===== src/rtl/axi_lite_read_slave_if.sv =====
// AXI4-Lite read channel (AR/R) bundle shared by the read responder and its master.
interface axi_lite_read_slave_if #(
  parameter int ADDR_WIDTH = 32
);
  logic                  ARVALID;
  logic                  ARREADY;
  logic [ADDR_WIDTH-1:0] ARADDR;
  logic [2:0]            ARPROT;
  logic                  RVALID;
  logic                  RREADY;
  logic [31:0]           RDATA;
  logic [1:0]            RRESP;

  modport master (
    output ARVALID, ARADDR, ARPROT, RREADY,
    input  ARREADY, RVALID, RDATA, RRESP
  );

  modport slave (
    input  ARVALID, ARADDR, ARPROT, RREADY,
    output ARREADY, RVALID, RDATA, RRESP
  );
endinterface


===== src/rtl/axi_lite_read_slave.sv =====
// AXI4-Lite read responder for a locally loaded register bank; R follows AR by one cycle, one read in flight,
// RDATA/RRESP held until RREADY. Define ALIGN_CHECK_EN to answer misaligned hits with SLVERR.
module axi_lite_read_slave #(
  parameter int                    ADDR_WIDTH = 32,
  parameter int                    NUM_REGS   = 16,
  parameter logic [ADDR_WIDTH-1:0] BASE_ADDR  = '0,
  parameter logic [31:0]           RESET_VAL  = '0
) (
  input  logic                        ACLK,
  input  logic                        ARESET,
  axi_lite_read_slave_if.slave        bus,
  input  logic                        LW_EN,
  input  logic [$clog2(NUM_REGS)-1:0] LW_IDX,
  input  logic [31:0]                 LW_DATA
);

  localparam int                    IDX_W  = $clog2(NUM_REGS);
  localparam logic [ADDR_WIDTH-1:0] REGION = ADDR_WIDTH'(NUM_REGS * 4);
  localparam logic [1:0]            RESP_OKAY   = 2'b00;
  localparam logic [1:0]            RESP_SLVERR = 2'b10;

  typedef enum logic {IDLE, RESP} state_t;

  state_t      state_q, state_d;
  logic        arready_q, arready_d;
  logic        rvalid_q, rvalid_d;
  logic [31:0] rdata_q, rdata_d;
  logic [1:0]  rresp_q, rresp_d;
  logic [31:0] regs_q [NUM_REGS];
  logic [31:0] regs_d [NUM_REGS];

  logic [ADDR_WIDTH-1:0] off;
  logic [IDX_W-1:0]      idx;
  logic                  hit;
  logic                  misalign;
  logic                  unused_arprot;

  assign unused_arprot = ^bus.ARPROT;

  always_comb begin
    off = bus.ARADDR - BASE_ADDR;
    hit = (bus.ARADDR >= BASE_ADDR) && (off < REGION);
    idx = off[2 +: IDX_W];
`ifdef ALIGN_CHECK_EN
    misalign = (bus.ARADDR[1:0] != 2'b00);
`else
    misalign = 1'b0;
`endif
  end

  always_comb begin
    state_d   = state_q;
    arready_d = arready_q;
    rvalid_d  = rvalid_q;
    rdata_d   = rdata_q;
    rresp_d   = rresp_q;
    regs_d    = regs_q;

    // The response samples regs_q, so a same-edge local write is not visible to it.
    if (LW_EN) begin
      regs_d[LW_IDX] = LW_DATA;
    end

    case (state_q)
      IDLE: begin
        arready_d = 1'b1;
        if (bus.ARVALID && arready_q) begin
          state_d   = RESP;
          arready_d = 1'b0;
          rvalid_d  = 1'b1;
          if (hit && !misalign) begin
            rdata_d = regs_q[idx];
            rresp_d = RESP_OKAY;
          end else begin
            rdata_d = '0;
            rresp_d = RESP_SLVERR;
          end
        end
      end
      RESP: begin
        if (bus.RREADY) begin
          state_d   = IDLE;
          arready_d = 1'b1;
          rvalid_d  = 1'b0;
        end
      end
      default: begin
        state_d   = IDLE;
        arready_d = 1'b1;
        rvalid_d  = 1'b0;
      end
    endcase
  end

  always_ff @(posedge ACLK or posedge ARESET) begin
    if (ARESET) begin
      state_q   <= IDLE;
      arready_q <= 1'b1;
      rvalid_q  <= 1'b0;
      rdata_q   <= '0;
      rresp_q   <= RESP_OKAY;
      regs_q    <= '{default: RESET_VAL};
    end else begin
      state_q   <= state_d;
      arready_q <= arready_d;
      rvalid_q  <= rvalid_d;
      rdata_q   <= rdata_d;
      rresp_q   <= rresp_d;
      regs_q    <= regs_d;
    end
  end

  assign bus.ARREADY = arready_q;
  assign bus.RVALID  = rvalid_q;
  assign bus.RDATA   = rdata_q;
  assign bus.RRESP   = rresp_q;

endmodule


===== src/flat_wrapper.sv =====
// flat-port wrapper written by rule: the top's interface ports become plain ports
module axi_lite_read_slave_flat 
#(
  parameter int                    ADDR_WIDTH = 32,
  parameter int                    NUM_REGS   = 16,
  parameter logic [ADDR_WIDTH-1:0] BASE_ADDR  = '0,
  parameter logic [31:0]           RESET_VAL  = '0
)
  (ACLK, ARESET, LW_EN, LW_IDX, LW_DATA, bus_ARVALID, bus_ARADDR, bus_ARPROT, bus_RREADY, bus_ARREADY, bus_RVALID, bus_RDATA, bus_RRESP);
  axi_lite_read_slave_if #(.ADDR_WIDTH(ADDR_WIDTH)) bus_i ();
  input  logic ACLK;
  input  logic ARESET;
  input  logic LW_EN;
  input  logic [$clog2(NUM_REGS)-1:0] LW_IDX;
  input  logic [31:0] LW_DATA;
  input wire logic [$bits(bus_i.ARVALID)-1:0] bus_ARVALID;
  input wire logic [$bits(bus_i.ARADDR)-1:0] bus_ARADDR;
  input wire logic [$bits(bus_i.ARPROT)-1:0] bus_ARPROT;
  input wire logic [$bits(bus_i.RREADY)-1:0] bus_RREADY;
  output wire logic [$bits(bus_i.ARREADY)-1:0] bus_ARREADY;
  output wire logic [$bits(bus_i.RVALID)-1:0] bus_RVALID;
  output wire logic [$bits(bus_i.RDATA)-1:0] bus_RDATA;
  output wire logic [$bits(bus_i.RRESP)-1:0] bus_RRESP;
  assign bus_i.ARVALID = bus_ARVALID;
  assign bus_i.ARADDR = bus_ARADDR;
  assign bus_i.ARPROT = bus_ARPROT;
  assign bus_i.RREADY = bus_RREADY;
  assign bus_ARREADY = bus_i.ARREADY;
  assign bus_RVALID = bus_i.RVALID;
  assign bus_RDATA = bus_i.RDATA;
  assign bus_RRESP = bus_i.RRESP;
  axi_lite_read_slave #(.ADDR_WIDTH(ADDR_WIDTH), .NUM_REGS(NUM_REGS), .BASE_ADDR(BASE_ADDR), .RESET_VAL(RESET_VAL)) u_core (.ACLK(ACLK), .ARESET(ARESET), .bus(bus_i), .LW_EN(LW_EN), .LW_IDX(LW_IDX), .LW_DATA(LW_DATA));
endmodule

===== config.mk =====
export PLATFORM = asap7
export DESIGN_NAME = axi_lite_read_slave_flat
export DESIGN_NICKNAME = d
export VERILOG_FILES = /design/src/rtl/axi_lite_read_slave_if.sv /design/src/rtl/axi_lite_read_slave.sv /design/src/flat_wrapper.sv
export SDC_FILE = /design/constraint.sdc
export NUM_CORES = 1
export LEC_CHECK = 0
export BUFFER_PORTS_ARGS = -buffer_cell BUFx3_ASAP7_75t_R
export CAP_MARGIN = 20
export CORE_MARGIN = 1
export CORE_UTILIZATION = 56
export CORNER = BC
export DETAILED_ROUTE_END_ITERATION = 8
export PLACE_DENSITY = 0.79
export SYNTH_ARGS = -nofsm -noshare
export SYNTH_HDL_FRONTEND = slang
export SYNTH_SLANG_ARGS = --single-unit

===== constraint.sdc =====
# times in ps, capacitances in fF
create_clock -name ACLK -period 1460 [get_ports ACLK]
set_input_delay 146 -clock ACLK [delete_from_list [all_inputs] [get_ports ACLK]]
set_output_delay 146 -clock ACLK [all_outputs]
set_load 3 [all_outputs]

-- Word level (Yosys, flattened, before mapping)
Cells that the tools add are included.
- flip-flop bits (word level): 549
- output and inout port bits: 36
- order comparisons: 4
- equality and inequality tests: 2
- mux-type cells: 17
- bitwise gates (word level): 3
- reductions and logical operators: 4
- operators by type and width (operator ; number):
    $bwmux W512 ; 1
    $bmux W32 S4 ; 1
    $demux W32 S4 ; 1
    $mux W32 ; 4
    $lt A32 B7 Y1 const B ; 1
    $ge A5 B5 Y1 const B ; 2
    $not A4 Y5 ; 2
    $mux W1 ; 6
    $pmux W1 S2 ; 3
    $lt A5 B1 Y1 const B ; 1
    $reduce_and A2 Y1 ; 2
    $logic_and A1 B1 Y1 ; 2
    $mux W2 ; 1
    $ne A2 B1 Y1 const B ; 1
    $ne A2 B2 Y1 const B ; 1
    $not A1 Y1 ; 1

-- Longest topological paths before layout
Gate-level depths: netlist of run 1.
- depth in word-level cells: 6
- depth in mapped cells: 7

-- Worst setup path after synthesis of run 1
No wires, ideal clock.
- kind: input -> register
- start point: input port bus_ARADDR[25]
- end point: register u_core.rdata_q[0] (netlist: u_core.bus.RDATA[0])
- setup time: 14.9 ps
- arrival: 286.6 ps
- required time: 1445.1 ps
- slack: 1158.5 ps
- cell stages on the path: 6
- buffers on the path: 1
- cell sequence: OR4x1 > OR5x1 > OR4x1 > NOR2x1 > BUFx3 > AO32x1
- longest elaborated chain between the ends: 2
- ends and longest elaborated chain (what ; line ; RTL):
    start: declaration ; flat_wrapper.sv:17 ; input wire logic [$bits(bus_i.ARADDR)-1:0] bus_ARADDR;
    $lt A32 B7 Y1 ; axi_lite_read_slave.sv:42 ; hit = (bus.ARADDR >= BASE_ADDR) && (off < REGION);
    $mux W32 ; axi_lite_read_slave.sv:71 ; if (hit && !misalign) begin
    end signal: assignment ; axi_lite_read_slave.sv:107 ; rdata_q <= rdata_d;
    end: declaration ; axi_lite_read_slave.sv:27 ; logic [31:0] rdata_q, rdata_d;
No other way between the ends.
A chain may end at the register's enable or synchronous reset.

-- Worst setup path after layout of run 1
- start point: input port bus_ARADDR[2]
- end point: register u_core.rdata_q[4] (netlist: u_core.bus.RDATA[4])
- longest elaborated chain between the ends: 5
- elaborated cells between the ends (all ways): 6
- ends and longest elaborated chain (what ; line):
    parallel branches: the longest is 4 deep, another holds $lt A32 B7 Y1 ; n/a
    $mux W32 (*) ; axi_lite_read_slave.sv:71
Mark *: on every way between the ends. The select of a mux whose other input is x is not followed.

==> flow_summary.yaml, run 1 <==
die:
  start_util_pct: 56.48
  core_sq_um: 717.4
  pin_count: 112
  dieArea_sq_um: 835.1
  core.rowCount: 99
  fp.dieW_um: 28.90
  die_h_um: 28.90
global_route:
  grt_pass1_wl_mm: 13.95
  grt_max_degree: 146
  grt-ovfl-total: 0
  grtUsageTotal_pct: 13.03
  grt_pass1_vias: 24600
synthesis:
  yosys_warnings: 1
  synthCells: 2736
  ys_seq_elements: 548
  ys_types: 24
  ys_seq_area_share_pct: 51.27
  ys_async_sr_fraction_pct: 100.0
  synth.avg_cell_area_sq_um: 0.1481
  yosys-top-cells-area: "DFFASRHQNx1 (51%), NAND2x1 (15%), OA21x2 (13%)"
  synth_top_area_share_pct: 51.27
  yosysTopAreaCell: "DFFASRHQNx1"
  netlist_area_sq_um: 405.2
  synth_flop_cell: "DFFASRHQNx1"
layout:
  layoutNonFillerInstCount: 3478
  antenna_cells: 0
  n_fill_cell: 3502
  area_growth_pct: 9.503
  drive_gt1_share_pct: 31.42
  nNetsFinal: 3285
route:
  vias_per_cell: 7.926
  drt_iter0_drc: 650
  route.m4.wl_mm: 1.361
  wl_m2_mm: 2.924
  vias: 27570
  route.detailed.drc: 0
  ant_nets: 0
  dr_wl_m3_mm: 4.658
  wl_mm: 9.170
  wl_per_cell_um: 2.637
  dr.pass1.iters: 4
clock_tree:
  clockRootBuffer: "BUFx8"
  cts_buffer_depth: 3
  cts_sinks: 548
  cts_resized: 0
  numCtsBuffers: 28
  cts_setup_buffers: 0
  cts_hold_buf: 0
  h-tree-depth: 1
  cts_tree: "built"
  clk_latency_ps: 77
  clk_pin_slew_ps: 15
power_and_ir_drop:
  p_leak_nw: 226.0
  p_int_mw: 1.111
  p_per_area_nw_per_um2: 3516
  combPwrFrac_pct: 24.6
  seqPwrFrac_pct: 48.7
  power_switching_mw: 0.4484
  ir_drop_mv: 2.130
  clkPwrFrac_pct: 26.6
  total_power_mw: 1.560
  switching_share_pct: 28.75
outcome:
  violations: "max-slew violations"
  status: "finished with violations"
sta:
  setup_viol: 0
  drv_slew: 11
  period_share_pct: 29.40
  fmax_mhz: 2329
  fin_crit_ps: 429.3
  fin_skew_ps: 8.752
  tns_ps: 0
  hold_viol_final: 0
  slew_headroom_pct: -1.261
  rsz0062_at_grt: "no"
  worst_slew_pin_slew_ps: 324.0
setup_path:
  cpMaxStageDelayCell: "INVx6"
  worstSetupEndpointType: "flip-flop"
  start_kind: "input port"
  crit_type: "input port to flip-flop"
  critical_path_arrival_ps: 488
  cpPeakStageDelay_ps: 73
  crit_chain: "BUFx5 -> INVx6 -> BUFx6f -> OA211x2 -> AOI211x1 -> OR4x1 -> AO32x1"
  cp_max_fo: 141
  required_ps: 1519
placement:
  port-buffer-count: 105
  placedCellCount: 3425
  dpl.hpwl_mm: 5.205
  routabilityCongestion: 0.5691
flow_run:
  drv_cap: 0
worst_hold_path:
  holdCritPathClass: "flip-flop to flip-flop"
flip-flops by register name, indices dropped and copies added, names as in the netlist:
register            cells
u_core.regs_q         512
u_core.bus.RRESP        1
u_core.bus.RVALID       1
u_core.state_q          1
u_core.bus.ARREADY      1
u_core.bus.RDATA       32
Yosys cell counts, types with 33 or more instances:
cell type and instances:
INVx1 235, NAND2x1 709, OA21x2 512, BUFx2 217, OA211x2 224, OR4x1 47, AND2x2 36, DFFASRHQNx1 548
AO21x1 33, OR5x1 34
final cells by class:
class                      instances  area, sq um  area share, %
sequential                       548        207.7          46.82
clock inverter                     7       0.5978         0.1347
tie                              549        24.01          5.412
multi-input combinational       1704        168.8          38.04
inverter                         238        10.60          2.389
clock buffer                      44        11.33          2.553
tap                              248        7.232          1.630
timing repair buffer             140        13.41          3.023
metrics by stage:
stage               hold slack (ps)  area, sq um  worst slack [ps]  utilization (%)
finish                        40.41        443.7              1031            61.85
global route                  42.04        443.7              1022            61.85
CTS                           40.32        443.0              1051            61.76
detailed placement            40.10        431.1             971.2            60.10
global placement              39.95        430.4             974.4            59.99
floorplan                     38.15        429.1             602.0                -
critical path, delay by kind of cell:
| kind | cells | cell delay (ps) |
|---|---|---|
| buffers and inverters | 3 | 165 |
| AO/OA/AOI/OAI | 3 | 84 |
| AND/OR/NAND/NOR | 1 | 16 |
final timing paths:
path	start	endpoint	slack, ps	cells after the start
max reg2reg	u_core.state_q	u_core.bus.RDATA[0]	1203	7
min in group asynchronous	ARESET	u_core.regs_q[50]	76	2
min reg2reg	u_core.bus.RRESP[1]	u_core.bus.RRESP[1]	40	1
max	bus_ARADDR[2]	u_core.bus.RDATA[4]	1031	7
min	u_core.bus.RRESP[1]	u_core.bus.RRESP[1]	40	1
max in group asynchronous	ARESET	u_core.regs_q[69]	1072	5
metal layers:
metal	vias to the layer above	track usage [%]	part of all wire (%)
M7	-	0	0
M6	0	0	0
M5	0	2.076	2.4
M4	135	2.542	15
M3	2262	27.82	51
M2	15670	31.47	32
M1	9500	-	-
kinds of logic (layout without fill, tap and decap cells):
logic type / after synthesis / count (layout) / synth area share (%)
other: 2 / 549 / 0.02159
and+or+nand+nor: 869 / 869 / 19.18
DFF: 548 / 548 / 51.27
AOI/OAI and AO/OA: 835 / 835 / 22.42
buffers and inverters: 482 / 429 / 7.114
layout by cell type (no fill, tap or decap), drive strengths merged:
| cell type | n |
|---|---|
| TIELO | 1 |
| OA21 | 512 |
| OR2 | 32 |
| AO21 | 33 |
| OAI21 | 1 |
| OR3 | 9 |
| AOI21 | 1 |
| OR5 | 34 |
| OR4 | 47 |
| DFFASRHQN | 548 |
| AOI211 | 32 |
| AND2 | 36 |
| NAND2 | 709 |
| BUF | 184 |
| OA211 | 224 |
| TIEHI | 548 |
| AO32 | 32 |
| INV | 245 |
| NOR2 | 2 |
power groups by stage:
stage | Sequential, mW | Combinational, mW | Clock (mW)
6_report | 0.760 | 0.384 | 0.415
5_1_grt | 0.766 | 0.401 | 0.430
4_1_cts | 0.760 | 0.381 | 0.416
3_5_place_dp | 0.771 | 0.378 | 0
3_3_place_gp | 0.768 | 0.373 | 0
2_1_floorplan | 0.778 | 0.344 | 0
Note: power is estimated with default switching activity, not from simulation.
==> run 2: changes to the inputs <==
Clock period 1460 ps to 350 ps, I/O delays scaled along.
==> flow_summary.yaml, run 2 (synthesized netlist as in run 1, its figures left out) <==
sta:
  fin_crit_ps: 242.0
  fin_skew_ps: 9.021
  drv_slew: 0
  worst_slew_pin_slew_ps: 222.9
  slew_headroom_pct: 30.36
  fmax_mhz: 4132
  period_share_pct: 69.15
  setup_viol: 0
  rsz0062_at_grt: "no"
  hold_viol_final: 0
  tns_ps: 0
layout:
  largest_register_ffs: 512
  drive_gt1_share_pct: 33.70
  regMostFlops: "u_core.regs_q"
  area_growth_pct: 11.80
  final_area_sq_um: 453.0
  antenna_cells: 0
  nNetsFinal: 3395
  mostFrequentLayoutCells: "NAND2x1 (709), DFFASRHQNx1 (548), TIEHIx1 (548)"
  final_common_cell: "NAND2x1"
  n_fill_cell: 3442
setup_path:
  required_ps: 411
  critical_path_arrival_ps: 303
  path_common_cell: "OR3x1"
  crit_family: "simple AND/OR/NAND/NOR gates"
  critical_path_depth: 6
  reg2reg_from: "u_core.state_q"
  path_buf_inv: 2
  crit_type: "flip-flop to flip-flop"
  cpMaxStageDelayCell: "DFFASRHQNx1"
  worstSetupEndpointType: "flip-flop"
  rr_endpoint: "u_core.bus.RDATA[0]"
  ff2ff_path_depth: 6
  rrSetupSlack_ps: 108
  cp_max_fo: 33
  start_kind: "flip-flop"
  crit_chain: "INVx1 -> OR3x1 -> OR3x1 -> NOR2x1 -> BUFx3 -> AO32x1"
  cpPeakStageDelay_ps: 50
flow_run:
  drv_cap: 0
clock_tree:
  numCtsBuffers: 28
  cts_buffer_depth: 3
  h-tree-depth: 1
  clk_pin_slew_ps: 17
  clk_latency_ps: 78
  cts_tree: "built"
  cts_resized: 0
  cts_sinks: 548
  clockRootBuffer: "BUFx8"
global_route:
  grt-ovfl-total: 0
  grt_max_degree: 89
  grt_pass1_vias: 24940
  grt_pass1_wl_mm: 14.18
  grtUsageTotal_pct: 13.22
power_and_ir_drop:
  p_per_area_nw_per_um2: 14450
  ir_drop_mv: 9.811
  p_leak_nw: 234.6
die:
  pin_count: 112
  dieArea_sq_um: 835.1
  fp.dieW_um: 28.90
  die_h_um: 28.90
  core.rowCount: 99
  core_sq_um: 717.4
  start_util_pct: 56.48
placement:
  placed_area_sq_um: 435.4
  port-buffer-count: 105
  dpl.hpwl_mm: 5.599
  routabilityCongestion: 0.5732
route:
  drt_iter0_drc: 773
  ant_nets: 0
  dr.pass1.iters: 4
  vias: 28060
  wl_mm: 9.306
  route.detailed.drc: 0
  wl_per_cell_um: 2.593
  vias_per_cell: 7.817
worst_hold_path:
  holdCritPathClass: "input port to asynchronous set/reset pin"
outcome:
  status: "finished clean"
==> run 2: cell types whose count changed in the layout (fill, tap and decap cells not counted), sizes merged <==
| cell | change |
|---|---|
| CKINVDC | +1 |
| INV | +4 |
| BUF | +106 |
==> run 2: how the worst max path moves through the flow <==
stage / from / end / slack (ps)
after floorplan: ARESET / u_core.bus.ARREADY / 22
after global placement: bus_ARADDR[2] / u_core.bus.RDATA[5] / 83
after detailed placement: bus_ARADDR[2] / u_core.bus.RDATA[5] / 78
after CTS: u_core.state_q / u_core.bus.RDATA[0] / 116
after global routing: u_core.state_q / u_core.bus.RDATA[5] / 103
final: u_core.state_q / u_core.bus.RDATA[0] / 108
==> run 2: layout make-up <==
cell class	count	area, sq um	area share, %
clock buffer	40	10.92	2.411
clock inverter	12	1.327	0.2929
inverter	238	10.67	2.356
multi-input combinational	1704	168.8	37.25
sequential	548	207.7	45.86
tap	248	7.232	1.596
tie	549	24.01	5.301
timing repair buffer	250	22.34	4.931
==> run 2: worst register-to-register path: cells and delay by family (launching register included) <==
kind | cells | stage delay [ps]
AOI/OAI and AO/OA | 1 | 52
buffers and inverters | 2 | 51
DFF | 1 | 50
and+or+nand+nor | 3 | 72
==> run 2: stage by stage <==
step	worst slack, ps	power (mW)	utilization, %	hold WS [ps]	cells
finish	108.0	6.544	63.15	4.161	3589
global route	103.0	6.702	63.15	2.817	3589
CTS	116.4	6.532	63.15	0.5822	3589
detailed placement	78.37	4.798	60.69	40.54	3463
global placement	82.87	4.765	60.69	39.83	3463
floorplan	22.35	4.636	-	30.66	3283
==> run 2: routing by layer <==
metal / track usage, % / vias up / wire length, um
M7: 0 / - / 2
M6: 0 / 2 / 0
M1: - / 9721 / -
M3: 27.72 / 2347 / 4720
M4: 2.431 / 169 / 1356
M2: 32.85 / 15820 / 3012
M5: 1.932 / 2 / 214
==> run 2: timing repair <==
action                                 in CTS  in global routing
setup buffers                               0                  0
endpoints found under the hold margin     584                  0
hold buffers                               74                  0
==> run 2: report_power, final <==
group	total [mW]	leakage, nW	internal, mW	switching [mW]
sequential	3.17	67.7	2.79	0.379
clock	1.74	11.7	0.904	0.841
combinational	1.63	155	0.938	0.691
